==> src/rtl/pixel_fetch_if.sv <==
// Bus bundle for pixel_fetch_ctrl: ROM read port, pixel stream and debug read port.
// Stream handshake: a beat transfers on a rising edge where m_valid && m_ready;
// once m_valid is high, m_data and the flags hold until that transfer.
interface pixel_fetch_if #(
  parameter int ADDR_W = 4,
  parameter int DATA_W = 8
);
  logic [ADDR_W-1:0] mem_a;
  logic [DATA_W-1:0] mem_spo;
  logic              m_valid;
  logic              m_ready;
  logic [DATA_W-1:0] m_data;
  logic              m_sof;
  logic              m_eol;
  logic              m_eof;
  logic              dbg_req;
  logic [ADDR_W-1:0] dbg_addr;
  logic              dbg_ack;
  logic [DATA_W-1:0] dbg_data;

  modport master (
    output mem_a, m_valid, m_data, m_sof, m_eol, m_eof, dbg_ack, dbg_data,
    input  mem_spo, m_ready, dbg_req, dbg_addr
  );

  modport slave (
    input  mem_a, m_valid, m_data, m_sof, m_eol, m_eof, dbg_ack, dbg_data,
    output mem_spo, m_ready, dbg_req, dbg_addr
  );
endinterface

==> src/rtl/pixel_fetch_ctrl.sv <==
// Raster-order image ROM fetcher with a shared random-access debug read port.
// The ROM has one combinational read port; each cycle at most one of the
// stream engine or the debug port owns it, round-robin under contention.
module pixel_fetch_ctrl #(
  parameter int ADDR_W = 4,
  parameter int DATA_W = 8,
  parameter int IMG_W  = 4,
  parameter int IMG_H  = 4
) (
  input  logic         clk,
  input  logic         rst_n,
  input  logic         start,
  output logic         busy,
  output logic         done,
  output logic [1:0]   state_dbg,
  pixel_fetch_if.master bus
);

  localparam int NPIX  = IMG_W * IMG_H;
  localparam int COL_W = (IMG_W > 1) ? $clog2(IMG_W) : 1;
  localparam int ROW_W = (IMG_H > 1) ? $clog2(IMG_H) : 1;

  typedef enum logic [1:0] {
    IDLE  = 2'd0,
    RUN   = 2'd1,
    DRAIN = 2'd2,
    DONE  = 2'd3
  } state_t;

  state_t            state;
  logic [ADDR_W-1:0] index;
  logic [COL_W-1:0]  col;
  logic [ROW_W-1:0]  row;
  logic              last_dbg;   // 1: debug won the last grant
  logic              sreq;
  logic              dreq;
  logic              grant_s;
  logic              grant_d;
  logic              last_idx;
  logic              last_col;
  logic              hs;

  assign state_dbg = state;
  assign last_idx  = (index == ADDR_W'(NPIX - 1));
  assign last_col  = (col == COL_W'(IMG_W - 1));
  assign hs        = bus.m_valid && bus.m_ready;

  // Requests and one-hot grant; contention goes to whoever did not win last.
  always_comb begin
    sreq    = (state == RUN) && (!bus.m_valid || bus.m_ready);
    dreq    = bus.dbg_req && !bus.dbg_ack;
    grant_s = sreq && (!dreq || last_dbg);
    grant_d = dreq && (!sreq || !last_dbg);
  end

  // ROM address follows the granted requester, stream index otherwise.
  assign bus.mem_a = grant_d ? bus.dbg_addr : index;

  // Frame FSM, stream output register, debug read register and arbiter memory.
  always_ff @(posedge clk or negedge rst_n) begin
    if (!rst_n) begin
      state        <= IDLE;
      busy         <= 1'b0;
      done         <= 1'b0;
      index        <= '0;
      col          <= '0;
      row          <= '0;
      last_dbg     <= 1'b1;
      bus.m_valid  <= 1'b0;
      bus.m_data   <= '0;
      bus.m_sof    <= 1'b0;
      bus.m_eol    <= 1'b0;
      bus.m_eof    <= 1'b0;
      bus.dbg_ack  <= 1'b0;
      bus.dbg_data <= '0;
    end else begin
      if (grant_d) begin
        bus.dbg_data <= bus.mem_spo;
        bus.dbg_ack  <= 1'b1;
      end else begin
        bus.dbg_ack  <= 1'b0;
      end

      if (grant_s) begin
        last_dbg <= 1'b0;
      end else if (grant_d) begin
        last_dbg <= 1'b1;
      end

      case (state)
        IDLE: begin
          if (start) begin
            state <= RUN;
            busy  <= 1'b1;
            index <= '0;
            col   <= '0;
            row   <= '0;
          end
        end
        RUN: begin
          if (grant_s) begin
            bus.m_data  <= bus.mem_spo;
            bus.m_valid <= 1'b1;
            bus.m_sof   <= (index == '0);
            bus.m_eol   <= last_col;
            bus.m_eof   <= last_idx;
            index       <= index + ADDR_W'(1);
            if (last_col) begin
              col <= '0;
              row <= row + ROW_W'(1);
            end else begin
              col <= col + COL_W'(1);
            end
            if (last_idx) begin
              state <= DRAIN;
            end
          end else if (hs) begin
            bus.m_valid <= 1'b0;
            bus.m_sof   <= 1'b0;
            bus.m_eol   <= 1'b0;
            bus.m_eof   <= 1'b0;
          end
        end
        DRAIN: begin
          if (hs) begin
            bus.m_valid <= 1'b0;
            bus.m_sof   <= 1'b0;
            bus.m_eol   <= 1'b0;
            bus.m_eof   <= 1'b0;
            state       <= DONE;
            done        <= 1'b1;
          end
        end
        DONE: begin
          state <= IDLE;
          done  <= 1'b0;
          busy  <= 1'b0;
        end
        default: begin
          state <= IDLE;
        end
      endcase
    end
  end

endmodule

==> src/flat_wrapper.sv <==
// flat-port wrapper written by rule: the top's interface ports become plain ports
module pixel_fetch_ctrl_flat 
#(
  parameter int ADDR_W = 4,
  parameter int DATA_W = 8,
  parameter int IMG_W  = 4,
  parameter int IMG_H  = 4
)
  (clk, rst_n, start, busy, done, state_dbg, bus_mem_a, bus_m_valid, bus_m_data, bus_m_sof, bus_m_eol, bus_m_eof, bus_dbg_ack, bus_dbg_data, bus_mem_spo, bus_m_ready, bus_dbg_req, bus_dbg_addr);
  pixel_fetch_if #(.ADDR_W(ADDR_W), .DATA_W(DATA_W)) bus_i ();
  input  logic clk;
  input  logic rst_n;
  input  logic start;
  output logic busy;
  output logic done;
  output logic [1:0] state_dbg;
  output wire logic [$bits(bus_i.mem_a)-1:0] bus_mem_a;
  output wire logic [$bits(bus_i.m_valid)-1:0] bus_m_valid;
  output wire logic [$bits(bus_i.m_data)-1:0] bus_m_data;
  output wire logic [$bits(bus_i.m_sof)-1:0] bus_m_sof;
  output wire logic [$bits(bus_i.m_eol)-1:0] bus_m_eol;
  output wire logic [$bits(bus_i.m_eof)-1:0] bus_m_eof;
  output wire logic [$bits(bus_i.dbg_ack)-1:0] bus_dbg_ack;
  output wire logic [$bits(bus_i.dbg_data)-1:0] bus_dbg_data;
  input wire logic [$bits(bus_i.mem_spo)-1:0] bus_mem_spo;
  input wire logic [$bits(bus_i.m_ready)-1:0] bus_m_ready;
  input wire logic [$bits(bus_i.dbg_req)-1:0] bus_dbg_req;
  input wire logic [$bits(bus_i.dbg_addr)-1:0] bus_dbg_addr;
  assign bus_mem_a = bus_i.mem_a;
  assign bus_m_valid = bus_i.m_valid;
  assign bus_m_data = bus_i.m_data;
  assign bus_m_sof = bus_i.m_sof;
  assign bus_m_eol = bus_i.m_eol;
  assign bus_m_eof = bus_i.m_eof;
  assign bus_dbg_ack = bus_i.dbg_ack;
  assign bus_dbg_data = bus_i.dbg_data;
  assign bus_i.mem_spo = bus_mem_spo;
  assign bus_i.m_ready = bus_m_ready;
  assign bus_i.dbg_req = bus_dbg_req;
  assign bus_i.dbg_addr = bus_dbg_addr;
  pixel_fetch_ctrl #(.ADDR_W(ADDR_W), .DATA_W(DATA_W), .IMG_W(IMG_W), .IMG_H(IMG_H)) u_core (.clk(clk), .rst_n(rst_n), .start(start), .busy(busy), .done(done), .state_dbg(state_dbg), .bus(bus_i));
endmodule
==> config.mk <==
export PLATFORM = asap7
export DESIGN_NAME = pixel_fetch_ctrl_flat
export DESIGN_NICKNAME = d
export VERILOG_FILES = /design/src/rtl/pixel_fetch_if.sv /design/src/rtl/pixel_fetch_ctrl.sv /design/src/flat_wrapper.sv
export SDC_FILE = /design/constraint.sdc
export NUM_CORES = 1
export LEC_CHECK = 0
export ABC_AREA = 1
export BUFFER_PORTS_ARGS = -buffer_cell BUFx2_ASAP7_75t_R
export CORE_AREA = 0.8 0.8 11 11.2
export CORNER = TC
export CTS_CLUSTER_SIZE = 28
export DETAILED_ROUTE_END_ITERATION = 8
export DIE_AREA = 0 0 11.8 12
export SYNTH_ARGS = -nofsm -noshare
export SYNTH_HDL_FRONTEND = slang
export SYNTH_SLANG_ARGS = --single-unit
==> constraint.sdc <==
# times in ps, capacitances in fF
create_clock -name clk -period 241 [get_ports clk]
set_clock_uncertainty 5 [all_clocks]
set_input_delay 36.15 -clock clk [delete_from_list [all_inputs] [get_ports clk]]
set_output_delay 36.15 -clock clk [all_outputs]
set_load 1 [all_outputs]
==> flow_metrics.env, run 1 <==
export IMPL_critPathMaxFanout=5
export IMPL_power_uw=1010
export IMPL_finalMaxSlewViolations=0
export IMPL_cts_made_buffers=5
export IMPL_p_seq_share_pct=31.6
export IMPL_drt_iter0_markers=53
export IMPL_r2r_start="u_core.state_dbg[1]$_DFFE_PN0P_"
export IMPL_violations="negative setup slack"
export IMPL_min_period_over_period_pct=130
export IMPL_avgViaCountPerCell=5.15
export IMPL_switchingPower_uw=403
export IMPL_synth_seq_area_share_pct=47.6
export IMPL_clock_power_share_pct=9.3
export IMPL_layout_drive_gt1_share_pct=42.6
export IMPL_grt_pass1_wl_um=835
export IMPL_antenna_cells=0
export IMPL_area_growth_syn_to_layout_pct=43.8
export IMPL_synth_top_area_cell="DFFASRHQNx1"
export IMPL_yosys_register_bits=32
export IMPL_fillCellCount=554
export IMPL_worstPathRequired_ps=200
export IMPL_period_needed_ps=312
export IMPL_io_buffers=45
export IMPL_fmax_ghz=3.20
export IMPL_crit_path_end_kind="output port"
export IMPL_utilization_pct=35.2
export IMPL_p_per_area_mw_per_mm2=27600
export IMPL_synth_avg_cell_area_sq_um=0.145
export IMPL_core_sq_um=104
export IMPL_r2r_cells=9
export IMPL_clk_pin_slew_worst_paths_ps=28
export IMPL_finalSetupViolCount=30
export IMPL_ys_types=26
export IMPL_hold_viol=0
export IMPL_grt_max_degree=20
export IMPL_drv_cap=0
export IMPL_pre_cts_ws_ps=-18.6
export IMPL_gr_usage_m4_pct=1.75
export IMPL_crit_arrival_ps=271
export IMPL_rrSetupSlack_ps=-23
export IMPL_yosysWarnings=1
export IMPL_worst_slew_pin_slew_ps=88.3
export IMPL_grt_overflow_total=0
export IMPL_hp_class="in2async"
export IMPL_grt_use_m3_pct=8.38
export IMPL_firstDrtPassIters=2
export IMPL_synth_area_sq_um=25.5
export IMPL_critPathLaunchType="register"
export IMPL_power_switching_share_pct=39.9
export IMPL_ant_nets=0
export IMPL_num_vias=1889
export IMPL_wl_um=517
export IMPL_power_share_combinational_pct=59.2
export IMPL_drc=0
export IMPL_holdWs_ps=1.55
export IMPL_boundaryPins=46
export IMPL_die_h_um=12
export IMPL_post_drt_wl_per_cell_um=1.41
export IMPL_criticalPathCategory="reg2out"
export IMPL_status="finished, violations left"
export IMPL_place_hpwl_um=391
export IMPL_dieArea_sq_um=142
export IMPL_dieWidth_um=11.8
export IMPL_grt_usage_pct=4.58
export IMPL_internal_power_uw=607
export IMPL_clk_latency_ps=51
export IMPL_cts_sinks=32
export IMPL_rsz0062_at_grt="true"
export IMPL_ir_drop_uv=5560
export IMPL_start_util_pct=24.5
export IMPL_nets=308
export IMPL_cts_max_level=2
export IMPL_grt_busiest_layer="M2"
export IMPL_synthDominantCellAreaShare_pct=47.6
export IMPL_cts_root_buffer="BUFx2"
export IMPL_p_leak_uw=0.0261
export IMPL_fin_tns_setup_ps=-771
export IMPL_worst_slack_ps=-71.2
export IMPL_rows=38
export IMPL_routabilityCongestion=0.533
export IMPL_clock_path_buffers=2
export IMPL_cts_tree="built"
export IMPL_r2r_end="u_core.bus.dbg_data[6]$_DFFE_PN0P_"
export IMPL_m2_usage_pct=11.0
export IMPL_first_global_vias=1777
export IMPL_synth_area_top_cells="DFFASRHQNx1, NAND2x1, OAI21x1, INVx1, NAND2x2"
export IMPL_slew_headroom_pct=72.4
export IMPL_synth_cells=176
==> area by class of cell <==
| type | instances | area, sq um | area share (%) |
|---|---|---|---|
| well taps | 76 | 2.22 | 6.04 |
| multi-input cells | 103 | 11.2 | 30.7 |
| inverters | 33 | 1.59 | 4.33 |
| clock buffers | 7 | 0.642 | 1.75 |
| flip-flops and latches | 32 | 12.1 | 33.1 |
| tie cells | 32 | 1.40 | 3.82 |
| repair buffers | 84 | 7.45 | 20.3 |
==> sequential cells by signal, indices dropped and copies added, names as in the netlist <==
name,cells
u_core.state_dbg,2
u_core.bus.m_eol,1
u_core.bus.m_valid,1
u_core.col,2
u_core.bus.m_sof,1
u_core.bus.dbg_data,8
u_core.busy,1
u_core.bus.dbg_ack,1
u_core.last_dbg,1
u_core.bus.m_data,8
u_core.bus.m_eof,1
u_core.done,1
u_core.index,4
==> power by group through the flow <==
stage                     Clock [uW]  Combinational [uW]  Sequential, uW
after global placement             0                 511             322
after detailed placement           0                 514             323
after floorplan                    0                 376             306
after CTS                       96.7                 540             318
final                           93.5                 598             319
after global routing             102                 629             324
==> placed cells by master (no fill, tap or decap), types with 8 or more instances in the layout <==
master / netlist / routed
NOR2x1: 9 / 9
NAND2x1: 31 / 26
BUFx6f: 2 / 8
NAND2x2: 7 / 12
OAI21x1: 21 / 21
OA21x2: 10 / 10
BUFx2: 2 / 56
BUFx3: 0 / 23
TIEHIx1: 1 / 32
INVx1: 30 / 30
DFFASRHQNx1: 32 / 32
==> routing by layer <==
| layer | vias up | wire length (um) | part of all wire (%) |
|---|---|---|---|
| M7 | - | 0 | 0 |
| M6 | 0 | 0 | 0 |
| M5 | 0 | 16 | 3.1 |
| M4 | 26 | 44 | 8.5 |
| M3 | 94 | 240 | 46 |
| M2 | 1036 | 215 | 42 |
| M1 | 733 | - | - |
==> worst max-delay path, cell delays in order (launching register included) <==
cell	delay, ps
DFFASRHQNx1	86
INVx8	14
NOR2x2	11
AND2x4	23
AOI21x1	17
BUFx6f	26
NAND2x2	11
OAI21x1	8
BUFx3	22
==> stage by stage <==
step | cells | area, sq um
6_report | 367 | 36.7
5_1_grt | 367 | 36.7
4_1_cts | 361 | 35.1
3_5_place_dp | 341 | 33.3
3_3_place_gp | 341 | 33.3
2_1_floorplan | 207 | 26.9
==> kinds of logic (layout without fill, tap and decap cells) <==
kind of cell    count (synthesis)  count (layout)  synth area share [%]
compound gates                 41              41                  18.2
buf+inv                        40             124                  9.83
flops                          32              32                  47.6
other cells                     1              32                 0.172
simple gates                   62              62                  24.2
==> cells in the mapped netlist <==
cell type     n
AND2x2        3
OR3x1         3
AO21x1        3
BUFx2         2
OR2x2         1
OA31x2        1
AND3x1        3
NAND3x1       2
NAND2x2       7
NOR3x1        1
BUFx6f        2
NAND2x1      31
BUFx5         1
AND2x4        1
NOR2x1        9
BUFx4f        1
INVx8         1
AOI21x1       6
NOR2x2        1
OA21x2       10
INVx1        30
OAI21x1      21
INVx2         2
DFFASRHQNx1  32
BUFx12f       1
TIEHIx1       1
==> how the worst max path moves through the flow <==
| stage | startpoint | to | slack [ps] | cells after the start |
|---|---|---|---|---|
| finish | u_core.state_dbg[1]$_DFFE_PN0P_ | bus_mem_a[0] | -71 | 8 |
| global route | u_core.state_dbg[1]$_DFFE_PN0P_ | bus_mem_a[0] | -82 | 8 |
| CTS | u_core.state_dbg[1]$_DFFE_PN0P_ | bus_mem_a[0] | -73 | 8 |
| detailed placement | u_core.state_dbg[1]$_DFFE_PN0P_ | u_core.bus.dbg_data[7]$_DFFE_PN0P_ | -19 | 8 |
| global placement | u_core.state_dbg[1]$_DFFE_PN0P_ | u_core.bus.dbg_data[6]$_DFFE_PN0P_ | -16 | 8 |
| floorplan | u_core.state_dbg[1]$_DFFE_PN0P_ | bus_mem_a[0] | -23 | 8 |
==> timing repair <==
item	in CTS	in global routing
endpoints found under the setup margin	28	32
cloned	2	2
gates resized for setup	6	20
setup buffers	2	4
pin swaps	4	1
endpoints found under the hold margin	30	1
hold buffers	9	1
No activity file was read; power rests on OpenSTA's default activity.
==> run 2, diff against run 1 <==
--- a/config.mk
+++ b/config.mk
@@ -12,6 +12,7 @@
 export CTS_CLUSTER_SIZE = 28
 export DETAILED_ROUTE_END_ITERATION = 8
 export DIE_AREA = 0 0 11.8 12
+export HOLD_SLACK_MARGIN = 5.0
 export SYNTH_ARGS = -nofsm -noshare
 export SYNTH_HDL_FRONTEND = slang
 export SYNTH_SLANG_ARGS = --single-unit
==> flow_metrics.env, run 2 (same netlist as run 1, synthesis figures left out) <==
export IMPL_route_layer_m2_wl_um=217
export IMPL_status="finished, violations left"
export IMPL_core_sq_um=104
export IMPL_critPathLaunchType="register"
export IMPL_boundaryPins=46
export IMPL_grt_max_degree=18
export IMPL_hp_class="in2reg"
export IMPL_drc=0
export IMPL_die_h_um=12
export IMPL_slowest_delay_ps=86
export IMPL_fmax_ghz=3.20
export IMPL_min_to="u_core.bus.dbg_data[4]$_DFFE_PN0P_"
export IMPL_io_buffers=45
export IMPL_finalSetupViolCount=30
export IMPL_min_period_over_period_pct=129
export IMPL_dieArea_sq_um=142
export IMPL_cp_num_buf_inv=3
export IMPL_m4_length_um=45
export IMPL_area_growth_syn_to_layout_pct=44.7
export IMPL_highest_layer="M5"
export IMPL_rrSetupSlack_ps=-23
export IMPL_r2r_cells=9
export IMPL_crit_path_end_kind="output port"
export IMPL_utilization_pct=35.4
export IMPL_ir_drop_uv=5570
export IMPL_criticalPathCategory="reg2out"
export IMPL_wl_m3_um=239
export IMPL_antenna_cells=0
export IMPL_most_common_layout_cells="BUFx2, DFFASRHQNx1, TIEHIx1"
export IMPL_cts_max_level=2
export IMPL_r2r_start="u_core.state_dbg[1]$_DFFE_PN0P_"
export IMPL_placed_cells=341
export IMPL_rows=38
export IMPL_cts_root_buffer="BUFx2"
export IMPL_crit_arrival_ps=271
export IMPL_finalMaxSlewViolations=0
export IMPL_num_vias=1879
export IMPL_crit_chain="INVx8 > NOR2x2 > AND2x4 > AOI21x1 > BUFx6f > NAND2x2 > OAI21x1 > BUFx3"
export IMPL_period_needed_ps=312
export IMPL_crit_family="flip-flops"
export IMPL_slew_headroom_pct=76.1
export IMPL_holdPathStages=4
export IMPL_post_drt_wl_per_cell_um=1.40
export IMPL_top_regs="u_core.bus.dbg_data (8), u_core.bus.m_data (8), u_core.index (4)"
export IMPL_routabilityCongestion=0.533
export IMPL_worst_slew_pin_slew_ps=76.4
export IMPL_first_global_vias=1792
export IMPL_cts_made_buffers=5
export IMPL_cts_tree="built"
export IMPL_rsz0062_at_grt="true"
export IMPL_firstDrtPassIters=2
export IMPL_start_util_pct=24.5
export IMPL_final_cells=370
export IMPL_hp_start="bus_mem_spo[4]"
export IMPL_grt_usage_pct=4.62
export IMPL_ant_nets=0
export IMPL_drt_iter0_markers=53
export IMPL_layout_commonest_cell="BUFx2"
export IMPL_p_per_area_mw_per_mm2=27400
export IMPL_drv_cap=0
export IMPL_avgViaCountPerCell=5.08
export IMPL_p_leak_uw=0.0263
export IMPL_place_hpwl_um=391
export IMPL_hold_viol=0
export IMPL_r2r_end="u_core.bus.dbg_data[6]$_DFFE_PN0P_"
export IMPL_clk_latency_ps=51
export IMPL_worstPathRequired_ps=200
export IMPL_nets=311
export IMPL_worst_slack_ps=-71.0
export IMPL_critPathMaxFanout=5
export IMPL_clk_pin_slew_worst_paths_ps=30
export IMPL_violations="negative setup slack"
export IMPL_wl_um=518
export IMPL_layout_drive_gt1_share_pct=43.2
export IMPL_cts_sinks=32
export IMPL_clock_path_buffers=2
export IMPL_grt_overflow_total=0
export IMPL_grt_pass1_wl_um=842
export IMPL_cpMaxStageDelayCell="DFFASRHQNx1"
export IMPL_power_uw=1010
export IMPL_dieWidth_um=11.8
==> run 2: changes by cell type in the layout (fill, tap and decap cells not counted), sizes merged <==
cell / before / now
BUF: 91 / 94
==> run 2: per-layer routing <==
layer,GRT usage (%),up-vias
M5,1.51,0
M1,-,739
M3,8.34,92
M7,0,-
M6,0,0
M2,11.3,1022
M4,1.77,26
==> run 2: how the worst max path moves through the flow <==
stage | depth (start not counted) | endpoint | slack, ps | start
3_3_place_gp | 8 | u_core.bus.dbg_data[6]$_DFFE_PN0P_ | -16 | u_core.state_dbg[1]$_DFFE_PN0P_
6_report | 8 | bus_mem_a[0] | -71 | u_core.state_dbg[1]$_DFFE_PN0P_
2_1_floorplan | 8 | bus_mem_a[0] | -23 | u_core.state_dbg[1]$_DFFE_PN0P_
3_5_place_dp | 8 | u_core.bus.dbg_data[7]$_DFFE_PN0P_ | -19 | u_core.state_dbg[1]$_DFFE_PN0P_
4_1_cts | 8 | bus_mem_a[0] | -73 | u_core.state_dbg[1]$_DFFE_PN0P_
5_1_grt | 8 | bus_mem_a[0] | -82 | u_core.state_dbg[1]$_DFFE_PN0P_
==> run 2: final cells by class <==
cell class	instances	area [sq um]
clock buffers	7	0.642
fillers	557	67.3
inverters	33	1.59
multi-input cells	103	11.2
flip-flops and latches	32	12.1
well taps	76	2.22
tie cells	32	1.40
repair buffers	87	7.67
==> run 2: stage by stage <==
stage	setup TNS, ps	instance area, sq um	hold slack, ps	worst slack (ps)
6_report	-776	36.9	14.5	-71.0
5_1_grt	-981	36.9	10.9	-81.9
4_1_cts	-981	35.4	12.6	-73.3
3_5_place_dp	-271	33.3	47.3	-18.6
3_3_place_gp	-242	33.3	46.6	-16.3
2_1_floorplan	-128	26.9	4.48	-22.7
==> run 2: repair_timing <==
item | CTS | global route
cloned | 2 | 2
setup buffers | 2 | 4
gates resized for setup | 6 | 20
hold buffers | 13 | 0
hold endpoints to repair | 35 | 0
endpoints found under the setup margin | 28 | 32
pin swaps | 4 | 1
==> run 2: worst reg2reg max path, delay by kind of cell, from the launching register on <==
family | cells | stage delay (ps)
buffers and inverters | 4 | 84
AND/OR/NAND/NOR | 3 | 46
flip-flops | 1 | 86
AO/OA/AOI/OAI | 2 | 26
==> run 2: where the power goes <==
part	switching [uW]	internal, uW
clock network	50.7	42.5
registers	67.1	252
logic	285	314
total	403	608
==> run 3, diff against run 2 <==
--- a/config.mk
+++ b/config.mk
@@ -6,13 +6,15 @@
 export NUM_CORES = 1
 export LEC_CHECK = 0
 export ABC_AREA = 1
-export BUFFER_PORTS_ARGS = -buffer_cell BUFx2_ASAP7_75t_R
+export BUFFER_PORTS_ARGS = -buffer_cell BUFx4_ASAP7_75t_R
 export CORE_AREA = 0.8 0.8 11 11.2
 export CORNER = TC
 export CTS_CLUSTER_SIZE = 28
 export DETAILED_ROUTE_END_ITERATION = 8
 export DIE_AREA = 0 0 11.8 12
+export GPL_TIMING_DRIVEN = 0
 export HOLD_SLACK_MARGIN = 5.0
 export SYNTH_ARGS = -nofsm -noshare
 export SYNTH_HDL_FRONTEND = slang
 export SYNTH_SLANG_ARGS = --single-unit
+export TNS_END_PERCENT = 50
==> flow_metrics.env, run 3 (same netlist as run 1, synthesis figures left out) <==
export IMPL_clock_power_share_pct=12.1
export IMPL_drc=0
export IMPL_num_vias=1928
export IMPL_p_per_area_mw_per_mm2=27900
export IMPL_hp_class="in2reg"
export IMPL_switchingPower_uw=400
export IMPL_worstPathRequired_ps=200
export IMPL_layout_drive_gt1_share_pct=41.2
export IMPL_slew_headroom_pct=72.4
export IMPL_cts_made_buffers=5
export IMPL_place_hpwl_um=372
export IMPL_cts_tree="built"
export IMPL_layout_commonest_cell="BUFx4"
export IMPL_die_h_um=12
export IMPL_ant_nets=0
export IMPL_rows=38
export IMPL_cts_max_level=2
export IMPL_period_needed_ps=325
export IMPL_crit_path_end_kind="output port"
export IMPL_io_buffers=45
export IMPL_hold_viol=0
export IMPL_start_util_pct=24.5
export IMPL_criticalPathCategory="reg2out"
export IMPL_grt_pass1_wl_um=893
export IMPL_power_share_combinational_pct=58.3
export IMPL_cts_root_buffer="BUFx2"
export IMPL_worst_slack_ps=-84.1
export IMPL_first_global_vias=1917
export IMPL_power_uw=1040
export IMPL_status="finished, violations left"
export IMPL_clk_pin_slew_worst_paths_ps=32
export IMPL_top_regs="u_core.bus.dbg_data (8), u_core.bus.m_data (8), u_core.index (4)"
export IMPL_ir_drop_uv=6180
export IMPL_fin_tns_setup_ps=-742
export IMPL_avgViaCountPerCell=5.28
export IMPL_core_sq_um=104
export IMPL_boundaryPins=46
export IMPL_power_switching_share_pct=38.4
export IMPL_final_cells=365
export IMPL_post_drt_wl_per_cell_um=1.50
export IMPL_finalMaxSlewViolations=0
export IMPL_most_common_layout_cells="BUFx4, DFFASRHQNx1, TIEHIx1"
export IMPL_worst_slew_pin_slew_ps=88.2
export IMPL_routabilityCongestion=0.533
export IMPL_grt_max_degree=25
export IMPL_finalSetupViolCount=27
export IMPL_area_growth_syn_to_layout_pct=46.5
export IMPL_grt_overflow_total=0
export IMPL_critPathMaxFanout=5
export IMPL_dieArea_sq_um=142
export IMPL_placed_cells=328
export IMPL_min_period_over_period_pct=135
export IMPL_cts_sinks=32
export IMPL_firstDrtPassIters=2
export IMPL_violations="negative setup slack"
export IMPL_clk_latency_ps=52
export IMPL_antenna_cells=0
export IMPL_r2r_cells=9
export IMPL_critPathLaunchType="register"
export IMPL_grt_usage_pct=4.92
export IMPL_wl_um=548
export IMPL_fmax_ghz=3.08
export IMPL_crit_arrival_ps=284
export IMPL_drv_cap=0
export IMPL_utilization_pct=35.9
export IMPL_holdPathStages=3
export IMPL_drt_iter0_markers=35
export IMPL_nets=305
export IMPL_p_seq_share_pct=29.5
export IMPL_rsz0062_at_grt="true"
export IMPL_clock_path_buffers=2
export IMPL_internal_power_uw=643
export IMPL_p_leak_uw=0.0274
export IMPL_dieWidth_um=11.8
run 3: final timing paths:
path	from	end	slack [ps]
setup / recovery	u_core.bus.dbg_ack$_DFF_PN0_	bus_mem_a[2]	-84
hold / removal	bus_dbg_req	u_core.last_dbg$_DFFE_PN1P_	14
setup reg to reg	u_core.state_dbg[1]$_DFFE_PN0P_	u_core.bus.m_eol$_DFFE_PN0P_	-28
hold reg to reg	u_core.bus.dbg_data[2]$_DFFE_PN0P_	u_core.bus.dbg_data[2]$_DFFE_PN0P_	50
max in group asynchronous	rst_n	u_core.bus.m_data[0]$_DFFE_PN0P_	153
min in group asynchronous	rst_n	u_core.bus.m_sof$_DFFE_PN0P_	14
run 3: layout make-up:
type,count,area [sq um]
repair buffers,74,7.00
flip-flops and latches,32,12.1
multi-input cells,103,11.1
well taps,76,2.22
plain buffers,7,1.04
clock buffers,8,0.948
tie cells,32,1.40
inverters,33,1.57
fillers,534,66.8
run 3: what timing repair did:
action | 4_1_cts | 5_1_grt
endpoints found under the setup margin | 30 | 28
setup buffers | 12 | 3
pin swaps | 8 | 1
hold endpoints to repair | 48 | 0
gates cloned | 2 | 0
resized for setup | 12 | 2
hold buffers | 12 | 0
run 3: layer usage:
layer / routed length (um) / GRT usage [%] / share of wire [%]
M2: 227 / 11.3 / 41
M5: 20 / 1.85 / 3.6
M6: 0 / 0 / 0
M4: 40 / 1.75 / 7.3
M3: 259 / 9.38 / 47
M7: 0 / 0 / 0
run 3: worst max-delay path, cell delays in order (launching register included):
cell and delay (ps):
DFFASRHQNx1 77, NAND3x2 37, AOI21x1 30, BUFx12 36
NAND2x2 15, OAI21x1 12, BUFx4f 21
run 3: stage by stage:
step / worst slack, ps / hold slack (ps) / instance area [sq um]
finish: -84.1 / 14.1 / 37.4
global route: -95.9 / 10.7 / 37.4
CTS: -86.4 / 12.0 / 37.0
detailed placement: -68.0 / 50.8 / 33.7
global placement: -67.0 / 50.5 / 33.7
floorplan: -22.7 / 4.48 / 26.9
run 3: power groups by stage:
stage	logic, uW	clock network, uW	registers [uW]
6_report	608	126	308
3_5_place_dp	529	0	314
5_1_grt	642	132	313
3_3_place_gp	527	0	312
2_1_floorplan	374	0	306
4_1_cts	597	128	308
